`src/rtl/uart_pkg.sv`:
```
// Shared definitions for the UART receive path: FSM state encoding,
// parity type constants and the legal oversampling ratios.
package uart_pkg;

  typedef enum logic [2:0] {
    IDLE   = 3'd0,
    START  = 3'd1,
    DATA   = 3'd2,
    PARITY = 3'd3,
    STOP   = 3'd4
  } uart_state_t;

  localparam logic PAR_EVEN = 1'b0;
  localparam logic PAR_ODD  = 1'b1;

  localparam int PRESCALE_8  = 8;
  localparam int PRESCALE_16 = 16;
  localparam int PRESCALE_32 = 32;

endpackage

```
`src/rtl/uart_rx_sampler.sv`:
```
// Bit-period timing for the UART receiver: edge counter plus the bit
// sampling point. Optional macro UART_RX_MAJORITY_EN replaces the single
// centre sample with a 2-of-3 majority vote taken around the centre.
module uart_rx_sampler
  import uart_pkg::*;
#(
  parameter int PRESCALE_WIDTH = 6
) (
  input  logic                      CLK,
  input  logic                      RST,
  input  logic                      rx_in,
  input  logic                      run,
  input  logic                      clear,
  input  logic [PRESCALE_WIDTH-1:0] prescale,
  output logic                      sample_strobe,
  output logic                      bit_end,
  output logic                      sampled_bit
);

  localparam logic [PRESCALE_WIDTH-1:0] ONE = PRESCALE_WIDTH'(1);

  logic [PRESCALE_WIDTH-1:0] edge_cnt;
  logic [PRESCALE_WIDTH-1:0] half;
  logic [PRESCALE_WIDTH-1:0] sample_pt;
  logic [PRESCALE_WIDTH-1:0] last;

  assign half      = prescale >> 1;
  assign sample_pt = half - ONE;
  assign last      = prescale - ONE;
  assign bit_end   = run && (edge_cnt == last);

  // Edge counter: held at 0 while idle, wraps every bit period, and is
  // cleared whenever the FSM is about to return to IDLE.
  always_ff @(posedge CLK or negedge RST) begin
    // NOTE: sequential state uses non-blocking assignments so every flop
    // samples pre-edge values regardless of block ordering.
    if (!RST) begin
      edge_cnt <= '0;
    end else if (!run || clear || bit_end) begin
      edge_cnt <= '0;
    end else begin
      edge_cnt <= edge_cnt + ONE;
    end
  end

`ifdef UART_RX_MAJORITY_EN
  logic s_early;
  logic s_mid;

  // Capture the two samples preceding the decision point.
  always_ff @(posedge CLK or negedge RST) begin
    if (!RST) begin
      s_early <= 1'b1;
      s_mid   <= 1'b1;
    end else if (run) begin
      if (edge_cnt == sample_pt - ONE) s_early <= rx_in;
      if (edge_cnt == sample_pt)       s_mid   <= rx_in;
    end
  end

  assign sample_strobe = run && (edge_cnt == half);
  assign sampled_bit   = (s_early & s_mid) | (s_early & rx_in) | (s_mid & rx_in);
`else
  assign sample_strobe = run && (edge_cnt == sample_pt);
  assign sampled_bit   = rx_in;
`endif

endmodule

```
`src/rtl/uart_rx_frame.sv`:
```
// UART frame receiver: start / data (LSB first) / optional parity / stop.
// Accepted bytes are presented as a held word plus a level valid flag that
// feeds a downstream CDC synchronizer. Optional macro UART_RX_MAJORITY_EN
// selects majority-vote bit sampling in uart_rx_sampler.
module uart_rx_frame
  import uart_pkg::*;
#(
  parameter int DATA_WIDTH     = 8,
  parameter int PRESCALE_WIDTH = 6
) (
  input  logic                      CLK,
  input  logic                      RST,
  input  logic                      rx_in,
  input  logic [PRESCALE_WIDTH-1:0] prescale,
  input  logic                      par_en,
  input  logic                      par_typ,
  output logic [DATA_WIDTH-1:0]     p_data,
  output logic                      data_valid,
  output logic                      parity_error,
  output logic                      stop_error,
  output logic                      busy
);

  localparam int BCW = (DATA_WIDTH > 1) ? $clog2(DATA_WIDTH) : 1;
  localparam logic [BCW-1:0] BIT_LAST = BCW'(DATA_WIDTH - 1);
  localparam logic [BCW-1:0] BIT_ONE  = BCW'(1);

  uart_state_t               state;
  uart_state_t               state_next;
  logic [PRESCALE_WIDTH-1:0] eff_prescale;
  logic [PRESCALE_WIDTH-1:0] cfg_prescale;
  logic                      cfg_par_en;
  logic                      cfg_par_typ;
  logic [BCW-1:0]            bit_cnt;
  logic [DATA_WIDTH-1:0]     shreg;
  logic                      par_err_q;
  logic                      sample_strobe;
  logic                      bit_end;
  logic                      sampled_bit;

  // Map the prescale input onto a legal ratio; anything unsupported runs at 8.
  always_comb begin
    eff_prescale = PRESCALE_WIDTH'(PRESCALE_8);
    if (prescale == PRESCALE_WIDTH'(PRESCALE_16)) eff_prescale = PRESCALE_WIDTH'(PRESCALE_16);
    if (prescale == PRESCALE_WIDTH'(PRESCALE_32)) eff_prescale = PRESCALE_WIDTH'(PRESCALE_32);
  end

  // Configuration tracks the inputs in IDLE and is frozen for the frame.
  always_ff @(posedge CLK or negedge RST) begin
    if (!RST) begin
      cfg_prescale <= PRESCALE_WIDTH'(PRESCALE_8);
      cfg_par_en   <= 1'b0;
      cfg_par_typ  <= PAR_EVEN;
    end else if (state == IDLE) begin
      cfg_prescale <= eff_prescale;
      cfg_par_en   <= par_en;
      cfg_par_typ  <= par_typ;
    end
  end

  uart_rx_sampler #(
    .PRESCALE_WIDTH(PRESCALE_WIDTH)
  ) u_sampler (
    .CLK          (CLK),
    .RST          (RST),
    .rx_in        (rx_in),
    .run          (state != IDLE),
    .clear        (state_next == IDLE),
    .prescale     (cfg_prescale),
    .sample_strobe(sample_strobe),
    .bit_end      (bit_end),
    .sampled_bit  (sampled_bit)
  );

  // State register.
  always_ff @(posedge CLK or negedge RST) begin
    if (!RST) state <= IDLE;
    else      state <= state_next;
  end

  // Next-state decode.
  always_comb begin
    // NOTE: defaulting every always_comb output first keeps paths that do
    // not assign it from inferring a latch.
    state_next = state;
    unique case (state)
      IDLE:   if (!rx_in) state_next = START;
      START: begin
        if (sample_strobe && sampled_bit) state_next = IDLE;
        else if (bit_end)                 state_next = DATA;
      end
      DATA:   if (bit_end && bit_cnt == BIT_LAST) state_next = cfg_par_en ? PARITY : STOP;
      PARITY: if (bit_end) state_next = STOP;
      STOP:   if (sample_strobe) state_next = IDLE;
      default: state_next = IDLE;
    endcase
  end

  // Frame datapath: shift register, parity tracking, output word and flags.
  always_ff @(posedge CLK or negedge RST) begin
    if (!RST) begin
      bit_cnt      <= '0;
      shreg        <= '0;
      par_err_q    <= 1'b0;
      p_data       <= '0;
      data_valid   <= 1'b0;
      parity_error <= 1'b0;
      stop_error   <= 1'b0;
    end else begin
      parity_error <= 1'b0;
      stop_error   <= 1'b0;
      unique case (state)
        IDLE: begin
          bit_cnt   <= '0;
          par_err_q <= 1'b0;
        end
        START: begin
          // Reaching the end of the start bit means it was not a glitch.
          if (bit_end) data_valid <= 1'b0;
        end
        DATA: begin
          if (sample_strobe) shreg <= {sampled_bit, shreg[DATA_WIDTH-1:1]};
          if (bit_end)       bit_cnt <= bit_cnt + BIT_ONE;
        end
        PARITY: begin
          if (sample_strobe)
            par_err_q <= sampled_bit != ((^shreg) ^ (cfg_par_typ == PAR_ODD));
        end
        STOP: begin
          if (sample_strobe) begin
            stop_error   <= !sampled_bit;
            parity_error <= par_err_q;
            if (sampled_bit && !par_err_q) begin
              p_data     <= shreg;
              data_valid <= 1'b1;
            end
          end
        end
        default: ;
      endcase
    end
  end

  assign busy = (state != IDLE);

endmodule

```
`config.mk`:
```
export PLATFORM = ihp-sg13g2
export DESIGN_NAME = uart_rx_frame
export DESIGN_NICKNAME = d
export VERILOG_FILES = /design/src/rtl/uart_pkg.sv /design/src/rtl/uart_rx_sampler.sv /design/src/rtl/uart_rx_frame.sv
export SDC_FILE = /design/constraint.sdc
export NUM_CORES = 1
export LEC_CHECK = 0
export ABC_AREA = 1
export BUFFER_PORTS_ARGS = -buffer_cell sg13g2_buf_2
export CELL_PAD_IN_SITES_DETAIL_PLACEMENT = 1
export CELL_PAD_IN_SITES_GLOBAL_PLACEMENT = 1
export CORE_ASPECT_RATIO = 1.2
export CORE_UTILIZATION = 45
export CTS_CLUSTER_DIAMETER = 50
export CTS_CLUSTER_SIZE = 5
export DETAILED_ROUTE_END_ITERATION = 10
export PLACE_DENSITY_LB_ADDON = 0.1
export SETUP_SLACK_MARGIN = 0.4
export SLEW_MARGIN = 20
export SYNTH_ARGS = -nofsm -noshare
export SYNTH_HDL_FRONTEND = slang
export SYNTH_SLANG_ARGS = --single-unit
```
`constraint.sdc`:
```
create_clock -name CLK -period 1.7 [get_ports CLK]
set_input_delay 0.17 -clock CLK [delete_from_list [all_inputs] [get_ports CLK]]
set_output_delay 0.17 -clock CLK [all_outputs]
set_load 0.02 [all_outputs]
```
Yosys cells after proc, flatten, opt, wreduce, memory -nomap -nowiden:

Cells that the tools add are included.

* bits in registers: 40
* input port bits: 11
* word-level logic and storage cells: 77
* output and inout bits: 12

* equality and inequality tests: 15
* reduce and logical (&&, ||, !) cells: 22
* $add $sub $neg: 4
* muxes and demuxes: 23
* bitwise operators: 1

Operators with widths (count)
* $mux 3: 8
* $pmux 3 s5: 1
* $eq 6x6->1: 2
* $mux 6: 2
* $ne 2x2->1 const B: 5
* $mux 1: 8
* $reduce_xor 8->1: 1
* $add 6x1->6 const B: 1
* $eq 3x2->1 const B: 2
* $eq 3x3->1 const B: 2
* $eq 6x5->1 const B: 1
* $eq 6x6->1 const B: 1
* $logic_not 3->1: 2
* $pmux 3 s2: 1
* $reduce_and 2->1: 3
* $reduce_bool 2->1: 3
* $sub 5x1->6 const B: 1
* $sub 6x1->6 const B: 1
* $logic_and 1x1->1: 5
* $mux 5: 1
* $pmux 1 s2: 2
* $reduce_and 4->1: 1
* $add 3x1->3 const B: 1
* $eq 3x1->1 const B: 1
* other kinds (6): 9

Logic depth before layout (Yosys ltp):

Gate-level depths: netlist of the first run.

* word-level depth: 10
* depth in mapped cells: 15
* mapped depth without buffers: 15

Modules after synthesis:

A second synthesis of the first run with hierarchy kept.

* cells, all modules: 258
* area, all modules: 3748.5 um^2

Modules (own cells, without submodules)
* uart_rx_frame: cells each 176, instances 1, seq. area each 1518.7 um^2, area each 2741.5 um^2
* uart_rx_sampler: cells each 82, instances 1, seq. area each 293.9 um^2, area each 1007.0 um^2

Least setup slack after synthesis of the first run:

No wires, ideal clock.

* path type: register to register
* start point: register cfg_prescale[3]
* end point: register p_data[0]
* required time: 1573 ps
* slack: 553 ps
* clock period less this slack: 1147 ps
* stages on the path, launching flop included: 12
* library setup time: 127 ps
* path buffers: 3
* arrival: 1021 ps
* path through: dfrbpq_1 -> buf_8 -> xor2_1 -> nor2_1 -> nand3_1 -> nor2_1 -> nand2_2 -> inv_1 -> nand3_1 -> buf_4 -> buf_4 -> o21ai_1

* cells in the longest elaborated chain, start to end: 4

RTL lines
* from (decl): RTL line uart_rx_frame.sv:31 `logic [PRESCALE_WIDTH-1:0] cfg_prescale;`
* from (signal assigned): RTL line uart_rx_frame.sv:51 `cfg_prescale <= PRESCALE_WIDTH'(PRESCALE_8);`
* from (signal assigned): RTL line uart_rx_frame.sv:55 `cfg_prescale <= eff_prescale;`
* $sub 5x1->6: RTL line uart_rx_sampler.sv:28 `assign sample_pt = half - ONE;`
* $eq 6x6->1: RTL line uart_rx_sampler.sv:64 `assign sample_strobe = run && (edge_cnt == sample_pt);`
* $logic_and 1x1->1: RTL line uart_rx_sampler.sv:64
* $reduce_and 3->1 (no line)
* to (signal assigned): RTL line uart_rx_frame.sv:134 `p_data <= shreg;`
* to (decl): RTL line uart_rx_frame.sv:17 `output logic [DATA_WIDTH-1:0] p_data,`

Every way passes these cells.
A chain may end at the register's enable or synchronous reset.

Worst setup path after layout of the first run:

* start point: register cfg_prescale[3]
* end point: register state[0]

* cells in the longest elaborated chain, start to end: 6
* elaborated cells between the ends (all ways): 14
* those cells by class: add/sub: 2; eq/ne: 2; mux: 6; reduce/logical: 4

RTL lines
* $sub 6x1->6 / $sub 5x1->6 (equally long branches): RTL line uart_rx_sampler.sv:29, uart_rx_sampler.sv:28
* $eq 6x6->1, on equally long branches: RTL line uart_rx_sampler.sv:30, uart_rx_sampler.sv:64
* $logic_and 1x1->1, on equally long branches: RTL line uart_rx_sampler.sv:30, uart_rx_sampler.sv:64
* $mux 3, or another cell as far along: RTL line uart_rx_frame.sv:90 `else if (bit_end) state_next = DATA;`
* $mux 3, on equally long branches: RTL line uart_rx_frame.sv:89, uart_rx_frame.sv:92
* $pmux 3 s5 *: RTL line uart_rx_frame.sv:86 `unique case (state)`
* named net state_next[0]: RTL line uart_rx_frame.sv:29 `uart_state_t state_next;`
* to (signal assigned): RTL line uart_rx_frame.sv:78 `else state <= state_next;`
* to (decl): RTL line uart_rx_frame.sv:28 `uart_state_t state;`

Mark *: on every way through the listed nets, which the timed path passes. The rest lies on a longest branch.

==> results of run 1 <==
[final timing paths]
kind | cells after the start | endpoint
hold reg to reg | 2 | p_data[2]$_DFFE_PN0P_
setup / recovery | 12 | state[0]$_DFF_PN0_
hold / removal | 2 | stop_error$_DFF_PN0_
min in group asynchronous | 1 | shreg[6]$_DFFE_PN0P_
setup reg to reg | 12 | state[0]$_DFF_PN0_
max in group asynchronous | 3 | p_data[1]$_DFFE_PN0P_
[per-stage QoR]
step           power [uW]  hold slack [ns]   util
5_1_grt              2370           0.0840  0.577
2_1_floorplan        1700            0.226      -
4_1_cts              2240           0.0955  0.556
3_3_place_gp         1790            0.279  0.509
3_5_place_dp         1810            0.283  0.509
6_report             2250            0.105  0.577
[where the power goes]
group	internal (uW)	total (uW)	switching, uW
registers	1330	1380	57.4
clock network	199	397	198
logic	210	473	263
total	1740	2250	518
[sequential cells by signal (all words and copies together) (netlist names)]
signal              count
state                   3
cfg_par_typ             1
p_data                  8
cfg_par_en              1
stop_error              1
par_err_q               1
shreg                   8
bit_cnt                 3
cfg_prescale            3
parity_error            1
data_valid              1
u_sampler.edge_cnt      6
[synth_stat cells]
library cell	instances	share of area
a21oi_1	5	0.013
a22oi_1	2	0.0063
buf_4	4	0.017
buf_8	1	0.0068
dfrbpq_1	37	0.53
inv_1	32	0.051
inv_2	2	0.0042
mux2_1	1	0.0053
nand2_1	37	0.078
nand2_2	11	0.035
nand3_1	10	0.026
nand3b_1	1	0.0037
nand4_1	4	0.013
nor2_1	10	0.021
nor2_2	3	0.0095
nor2b_1	8	0.021
nor2b_2	2	0.0074
nor3_1	5	0.013
nor4_1	1	0.0032
o21ai_1	23	0.061
xnor2_1	14	0.059
xor2_1	5	0.021
[area by class of cell]
type / count / share of cell area
flip-flops and latches: 37 / 0.439
multi-input cells: 142 / 0.337
repair buffers: 67 / 0.141
inverters: 34 / 0.0482
clock buffers: 9 / 0.0315
clock inverters: 3 / 0.00394
[per-layer routing]
metal / part of all wire / GRT usage
Metal3: 0.38 / 0.0921
Metal4: 0.036 / 0
Metal2: 0.59 / 0.165
Metal5: 0 / 0
[logic make-up after synthesis]
family | after synthesis | share of synthesized area
AND/OR/NAND/NOR | 92 | 0.231
AO/OA/AOI/OAI | 30 | 0.0800
buffers and inverters | 39 | 0.0784
flip-flops | 37 | 0.526
XOR/XNOR | 19 | 0.0800
multiplexers | 1 | 0.00526
[layout by cell type, fill, tap and decap left out, types with 4 or more instances in the layout]
cell type	count
a21oi_1	4
buf_2	31
xnor2_1	14
nand4_1	4
buf_4	10
nor3_1	5
nand2_2	17
buf_1	33
xor2_1	5
o21ai_1	23
dfrbpq_1	33
nor2_1	9
nand3_1	10
nor2_2	4
nand2_1	31
nor2b_1	8
inv_1	33
dfrbpq_2	4
[what timing repair did]
action                     in CTS  in global routing
pin swaps                      14                 11
resized for setup              13                 17
setup endpoints to repair      24                 27
setup buffers                  22                 11
==> reports/metrics.cfg, run 1 <==
[synth]
synthDistinctLibCells=22
ys_ff_latch=37
synth_fp_nets=229
syn_avg_cell_area_um2=15.8
synthCells=218
syn_area_um2=3450
synth-seq-area-share=0.526
yosysWarnings=1

[floorplan]
start_util=0.480
coreArea_um2=7190
fp.dieH_um=131
ios=23
taps=0
die_area_um2=15000
die_w_um=115
num_rows=24

[cells_and_area]
finalNonFillerCells=292
post-route-cell-area_um2=4140
drive_gt1_frac=0.257
seq_area_um2=1820
syn_to_final_growth_pct=20.2
antenna_cells=0
nFillCells=500
final_nets=302
multiInputGateArea_um2=1400

[timing]
setup_viol=0
post-route-min-period_ns=1.39
worst_pin_slew_ns=0.372
setup_ws_ns=0.314
slew_headroom=0.852
max_clock_freq_mhz=721
maxSlewViolCount=0
hold_viol_final=0
drv_fanout=0
rsz0062_at_grt=true
tns_ns=0
fin_worst_skew_ns=0.00603
post-route-period-util=0.815

[grt]
first_global_vias=1688
track_usage=0.0628
grt_pass1_wl_um=10200
grt_max_degree=9
antenna_found_initial=0
grt-ovfl-total=0

[clock_network]
cts_tree=done
cts.sink_count=37
htreeDepth=3
clk_pin_slew_ns=0.04
cts-root-buf=buf_4
numCtsBuffers=9
hold_buffers=0
clock_path_buffers=2
clock_latency_ns=0.23

[critical_path]
cp.required_ns=1.81
path_class=flop to flop
path_buf_inv=5
cpMostUsedCell=buf_1
start_kind=flop
cp_max_fo=7
worstPathCellList=xnor2_1, nand2_1, nand2_2, nand2_2, nor2_2, nand4_1, buf_1, buf_1, buf_1, buf_1, buf_2, nand3b_1
rr_startpoint=cfg_prescale[3]$_DFFE_PN1P_
startpoint=cfg_prescale[3]$_DFFE_PN1P_
max_stage_delay_ns=0.25
reg2reg_slack_ns=0.31
end_kind=flop
cp_slowest_cell=dfrbpq_2
arrival_ns=1.49
path_delay_family=simple AND/OR/NAND/NOR gates

[placement]
place_area_um2=3650
globalplace.congestion=0.472
dp_hpwl_um=4710
port-buffer-count=22
placedCellCount=247
pre_cts_ws_ns=0.104

[pwr]
p_per_area_nw_per_um2=544
peakVddDrop_mv=2.57
leakagePower_uw=0.179

[routing]
dr.first_iter.drc_count=82
wl_metal4_um=236
first_pass_iters=4
avgRoutedWirePerCell_um=22.5
wl_metal3_um=2480
route.detailed.drc=0
drt-metal2-wl_um=3860
drt-total-wl_um=6580
dr_total_vias=1631
drtAntennaViolNets=0
viasPerCell=5.59

[flow_run]
maxCapViolations=0

[worst_hold_path]
holdCritStartpoint=rx_in
hp-class=primary input to flop

[status]
status=complete, no violations

Note: power is estimated with default switching activity, not from simulation.
==> run 2, diff against run 1 <==
--- a/config.mk
+++ b/config.mk
@@ -10,7 +10,7 @@
 export CELL_PAD_IN_SITES_DETAIL_PLACEMENT = 1
 export CELL_PAD_IN_SITES_GLOBAL_PLACEMENT = 1
 export CORE_ASPECT_RATIO = 1.2
-export CORE_UTILIZATION = 45
+export CORE_UTILIZATION = 41
 export CTS_CLUSTER_DIAMETER = 50
 export CTS_CLUSTER_SIZE = 5
 export DETAILED_ROUTE_END_ITERATION = 10
==> constraint.sdc (replaced) <==
create_clock -name CLK -period 1.1 [get_ports CLK]
set_input_delay 0.11 -clock CLK [delete_from_list [all_inputs] [get_ports CLK]]
set_output_delay 0.11 -clock CLK [all_outputs]
set_load 0.02 [all_outputs]
==> reports/metrics.cfg, run 2 (same netlist as run 1, synthesis figures left out) <==
[status]
status=finished with violations
violations=setup timing

[floorplan]
die_area_um2=16100  ; +6.9%
taps=0  ; unchanged
num_rows=26  ; +8.3%
fp.dieH_um=135  ; +3.5%
ios=23  ; unchanged
start_util=0.422  ; -0.0574
die_w_um=119  ; +3.3%
coreArea_um2=8160  ; +14%

[placement]
place_area_um2=4020  ; +9.9%
pre_cts_ws_ns=-0.258  ; -0.363 ns
port-buffer-count=22  ; unchanged
placedCellCount=289  ; +17%
dp_hpwl_um=5090  ; +8.1%
globalplace.congestion=0.484  ; +2.7%

[routing]
dr_total_vias=1679  ; +2.9%
first_pass_iters=4  ; unchanged
drt-total-wl_um=6800  ; +3.3%
route.detailed.drc=0  ; unchanged
wl_metal4_um=127  ; -46%
dr.first_iter.drc_count=80  ; -2.4%
wl_metal3_um=2550  ; +2.6%
avgRoutedWirePerCell_um=20.9  ; -7.4%
drt-metal2-wl_um=4130  ; +6.8%
viasPerCell=5.15  ; -7.8%
drtAntennaViolNets=0  ; unchanged

[clock_network]
cts-root-buf=buf_4
numCtsBuffers=9  ; unchanged
cts.sink_count=37  ; unchanged
clock_path_buffers=2  ; unchanged
htreeDepth=3  ; unchanged
cts_tree=done
clk_pin_slew_ns=0.04  ; about the same
clock_latency_ns=0.23  ; about the same

[critical_path]
worstPathCellList=xor2_1, nor2_1, nand3_1, nor2_2, nand4_1, buf_1, nand2_2, nor2b_2, nand2_2, nand2_2, nor2b_1
cp_slowest_cell=dfrbpq_2
max_stage_delay_ns=0.24  ; about the same
cp_max_fo=8  ; +1
r2r_cells=11  ; -1
path_class=flop to flop
arrival_ns=1.43  ; -0.06 ns
start_kind=flop
end_kind=flop
cp.required_ns=1.21  ; -0.60 ns
rr_startpoint=cfg_prescale[3]$_DFFE_PN1P_
r2r_end=u_sampler.edge_cnt[4]$_DFF_PN0_
cpMostUsedCell=nand2_2
reg2reg_slack_ns=-0.22  ; -0.53 ns

[timing]
slew_headroom=0.912  ; +0.0609
max_clock_freq_mhz=759  ; +5.2%
maxSlewViolCount=0  ; unchanged
tns_ns=-4.39  ; -4.39 ns
drv_fanout=0  ; unchanged
setup_ws_ns=-0.217  ; -0.531 ns
post-route-min-period_ns=1.32  ; -0.0690 ns
hold_viol_final=0  ; unchanged
rsz0062_at_grt=true
fin_worst_skew_ns=0.00632  ; +0.000287 ns
setup_viol=32  ; +32
worst_pin_slew_ns=0.219  ; -0.153 ns
post-route-period-util=1.20  ; +0.382

[cells_and_area]
final_nets=332  ; +9.9%
multiInputGateArea_um2=1440  ; +2.9%
final_common_cell=buf_1
finalNonFillerCells=326  ; +12%
syn_to_final_growth_pct=31.4
post-route-cell-area_um2=4530  ; +9.3%
seq_area_um2=1820  ; +0.20%
final_cell_mix=buf_1, dfrbpq_1, inv_1, buf_2, nand2_1
antenna_cells=0  ; unchanged
nFillCells=571  ; +14%
largestRegisters=p_data x8, shreg x8, u_sampler.edge_cnt x6
drive_gt1_frac=0.285  ; +0.0284

[grt]
grt_pass1_wl_um=10800  ; +5.2%
antenna_found_initial=0  ; unchanged
track_usage=0.0621  ; -0.000712
grt-ovfl-total=0  ; unchanged
first_global_vias=1727  ; +2.3%
grt_max_degree=9  ; unchanged

[flow_run]
maxCapViolations=0  ; unchanged

[worst_hold_path]
hp-class=primary input to flop
holdCritStartpoint=par_en
min_delay_path_depth=3  ; +1
hold_path_end=cfg_par_en$_DFFE_PN0P_

[pwr]
p_total_uw=3880  ; +72%
leakagePower_uw=0.219  ; +22%
p_per_area_nw_per_um2=857  ; +58%
peakVddDrop_mv=6.06  ; +140%

-- run 2: final cells by class --
cell class              instances  area share
multi-input cells             142       0.317
clock buffers                  13      0.0353
repair buffers                 97       0.198
flip-flops and latches         37       0.403
inverters                      34      0.0437
clock inverters                 3     0.00361
-- run 2: routing by layer --
| layer | vias up | global-route usage | share of wire |
|---|---|---|---|
| Metal1 | 928 | - | - |
| Metal2 | 727 | 0.175 | 0.61 |
| Metal4 | 0 | 0 | 0.019 |
| Metal5 | - | 0 | 0 |
| Metal3 | 24 | 0.0853 | 0.37 |
-- run 2: how the worst max path moves through the flow --
stage	startpoint	endpoint	slack (ns)	depth (start not counted)
4_1_cts	cfg_prescale[4]$_DFFE_PN0P_	p_data[2]$_DFFE_PN0P_	-0.20	10
3_5_place_dp	cfg_prescale[3]$_DFFE_PN1P_	u_sampler.edge_cnt[2]$_DFF_PN0_	-0.26	11
2_1_floorplan	cfg_prescale[3]$_DFFE_PN1P_	u_sampler.edge_cnt[3]$_DFF_PN0_	-0.04	13
6_report	cfg_prescale[3]$_DFFE_PN1P_	u_sampler.edge_cnt[4]$_DFF_PN0_	-0.22	11
5_1_grt	cfg_prescale[3]$_DFFE_PN1P_	u_sampler.edge_cnt[2]$_DFF_PN0_	-0.34	11
3_3_place_gp	cfg_prescale[3]$_DFFE_PN1P_	u_sampler.edge_cnt[2]$_DFF_PN0_	-0.21	12
-- run 2: power by group --
| group | switching [uW] | internal [uW] |
|---|---|---|
| logic | 495 | 581 |
| registers | 81.4 | 2050 |
| clock network | 324 | 349 |
| total | 900 | 2980 |
-- run 2: stage by stage --
stage,hold WS [ns],utilization
floorplan,0.166,-
global placement,0.277,0.492
detailed placement,0.281,0.492
CTS,0.0485,0.542
global route,0.0450,0.555
finish,0.0554,0.555
-- run 2: timing repair --
| action | 4_1_cts | 5_1_grt |
|---|---|---|
| endpoints found under the setup margin | 38 | 38 |
| setup buffers | 12 | 9 |
| hold buffers | 0 | 0 |
| gates resized for setup | 24 | 10 |
| pin swaps | 15 | 20 |
-- run 2: worst max-delay path, delay by kind of cell, from the launching register on --
| family | cells | cell delay (ns) |
|---|---|---|
| xor gates and xnor gates | 1 | 0.11 |
| buffers and inverters | 1 | 0.11 |
| DFF | 1 | 0.24 |
| and+or+nand+nor | 9 | 0.75 |
==> run 3, diff against run 2 <==
--- a/config.mk
+++ b/config.mk
@@ -6,14 +6,14 @@
 export NUM_CORES = 1
 export LEC_CHECK = 0
 export ABC_AREA = 1
-export BUFFER_PORTS_ARGS = -buffer_cell sg13g2_buf_2
 export CELL_PAD_IN_SITES_DETAIL_PLACEMENT = 1
 export CELL_PAD_IN_SITES_GLOBAL_PLACEMENT = 1
 export CORE_ASPECT_RATIO = 1.2
-export CORE_UTILIZATION = 41
+export CORE_UTILIZATION = 44
 export CTS_CLUSTER_DIAMETER = 50
 export CTS_CLUSTER_SIZE = 5
 export DETAILED_ROUTE_END_ITERATION = 10
+export DONT_BUFFER_PORTS = 1
 export PLACE_DENSITY_LB_ADDON = 0.1
 export SETUP_SLACK_MARGIN = 0.4
 export SLEW_MARGIN = 20
==> reports/metrics.cfg, run 3 (same netlist as run 1, synthesis figures left out) <==
[cells_and_area]
largestRegisters=p_data x8, shreg x8, u_sampler.edge_cnt x6
antenna_cells=0  ; unchanged
final_nets=313  ; -5.7%
syn_to_final_growth_pct=28.7
final_cell_mix=buf_1, dfrbpq_1, inv_1
final_common_cell=buf_1
drive_gt1_frac=0.248  ; -0.0377
nFillCells=523  ; -8.4%

[clock_network]
cts-root-buf=buf_4
cts.sink_count=37  ; unchanged
cts_tree=done
clock_latency_ns=0.23  ; about the same
clock_path_buffers=2  ; unchanged
numCtsBuffers=9  ; unchanged
clk_pin_slew_ns=0.05  ; about the same
htreeDepth=3  ; unchanged

[timing]
setup_ws_ns=-0.282  ; -0.0653 ns
drv_fanout=0  ; unchanged
max_clock_freq_mhz=723  ; -4.7%
fin_worst_skew_ns=0.00768  ; +0.00136 ns
slew_headroom=0.904  ; -0.00816
hold_viol_final=0  ; unchanged
setup_viol=32  ; unchanged
holdWs_ns=0.0510  ; -0.00437 ns
post-route-period-util=1.26  ; +0.0593
rsz0062_at_grt=true
worst_pin_slew_ns=0.240  ; +0.0205 ns
maxSlewViolCount=0  ; unchanged
post-route-min-period_ns=1.38  ; +0.0653 ns

[status]
status=finished with violations
violations=setup timing

[routing]
route.detailed.drc=0  ; unchanged
dr.first_iter.drc_count=109  ; +36%
drt-total-wl_um=7290  ; +7.1%
viasPerCell=5.60  ; +8.7%
avgRoutedWirePerCell_um=23.7  ; +14%
first_pass_iters=5  ; +1
drtAntennaViolNets=0  ; unchanged
dr_total_vias=1719  ; +2.4%

[critical_path]
worstPathCellList=buf_2, nand3_1, nand2_1, nand3_1, nor2_2, nand2_2, inv_2, buf_1, nand2_2, buf_4, o21ai_1
end_kind=flop
cp.required_ns=1.19  ; -0.02 ns
cp_slowest_cell=dfrbpq_2
cp_max_fo=8  ; unchanged
arrival_ns=1.47  ; +0.04 ns
max_stage_delay_ns=0.22  ; -0.02 ns
path_class=flop to flop
start_kind=flop

[pwr]
p_per_area_nw_per_um2=870  ; +1.5%
p_total_uw=3860  ; -0.53%
peakVddDrop_mv=11.2  ; +84%
leakagePower_uw=0.189  ; -14%

[placement]
dp_hpwl_um=4870  ; -4.4%
globalplace.congestion=0.474  ; -2.3%
port-buffer-count=0  ; -100%

[floorplan]
die_w_um=116  ; -2.4%
taps=0  ; unchanged
num_rows=25  ; -3.8%
die_area_um2=15300  ; -5.0%
start_util=0.455  ; +0.0327
coreArea_um2=7580  ; -7.2%
ios=23  ; unchanged
fp.dieH_um=132  ; -2.6%

[grt]
antenna_found_initial=0  ; unchanged
first_global_vias=1738  ; +0.64%
grt-ovfl-total=0  ; unchanged
grt_pass1_wl_um=11100  ; +3.3%
grt_max_degree=15  ; +6
track_usage=0.0667  ; +0.00462

[worst_hold_path]
hp-class=primary input to flop

[flow_run]
maxCapViolations=0  ; unchanged

-- run 3: critical path: cells and delay by family (launching register included) --
family	cells	cell delay, ns
buffers and inverters	4	0.33
and+or+nand+nor	6	0.60
DFF	1	0.22
AOI/OAI and AO/OA	1	0.10
-- run 3: path summary, 6_finish.rpt --
path | cells after the start | from | slack [ns] | end
min | 2 | rx_in | 0.05 | shreg[7]$_DFFE_PN0P_
max in group asynchronous | 3 | RST | 0.42 | bit_cnt[0]$_DFFE_PN0P_
min in group asynchronous | 1 | RST | 0.46 | u_sampler.edge_cnt[2]$_DFF_PN0_
min reg2reg | 2 | bit_cnt[2]$_DFFE_PN0P_ | 0.31 | bit_cnt[2]$_DFFE_PN0P_
max | 11 | cfg_prescale[3]$_DFFE_PN1P_ | -0.28 | shreg[3]$_DFFE_PN0P_
max reg2reg | 11 | cfg_prescale[3]$_DFFE_PN1P_ | -0.28 | shreg[3]$_DFFE_PN0P_
-- run 3: cell type report --
| type | count | area (um2) | share of cell area |
|---|---|---|---|
| multi-input cells | 142 | 1420 | 0.320 |
| clock inverters | 3 | 16.3 | 0.00368 |
| flip-flops and latches | 37 | 1820 | 0.409 |
| repair buffers | 78 | 827 | 0.186 |
| clock buffers | 13 | 160 | 0.0360 |
| inverters | 34 | 198 | 0.0446 |
-- run 3: repair_timing --
action / 4_1_cts / 5_1_grt
endpoints found under the setup margin: 38 / 54
resized for setup: 18 / 24
pin swaps: 14 / 12
hold buffers: 6 / 2
hold endpoints to repair: 16 / 2
setup buffers: 17 / 7
-- run 3: per-layer routing --
metal   wire length (um)  track usage
Metal3              2690       0.0925
Metal4               211            0
Metal5                 0            0
Metal2              4390        0.187
-- run 3: through the flow --
| step | setup slack (ns) | std cells | util | cell area [um2] | TNS, ns |
|---|---|---|---|---|---|
| after floorplan | -0.0450 | 218 | - | 3490 | -0.607 |
| after global placement | -0.222 | 255 | 0.492 | 3730 | -4.16 |
| after detailed placement | -0.370 | 255 | 0.492 | 3730 | -7.68 |
| after CTS | -0.312 | 294 | 0.553 | 4190 | -6.37 |
| after global routing | -0.413 | 307 | 0.586 | 4440 | -11.20 |
| final | -0.282 | 307 | 0.586 | 4440 | -7.40 |
-- run 3: power by group --
part / total (uW) / switching (uW) / internal [uW]
logic: 1050 / 491 / 562
registers: 2120 / 79.5 / 2040
clock network: 686 / 337 / 349
total: 3860 / 908 / 2950
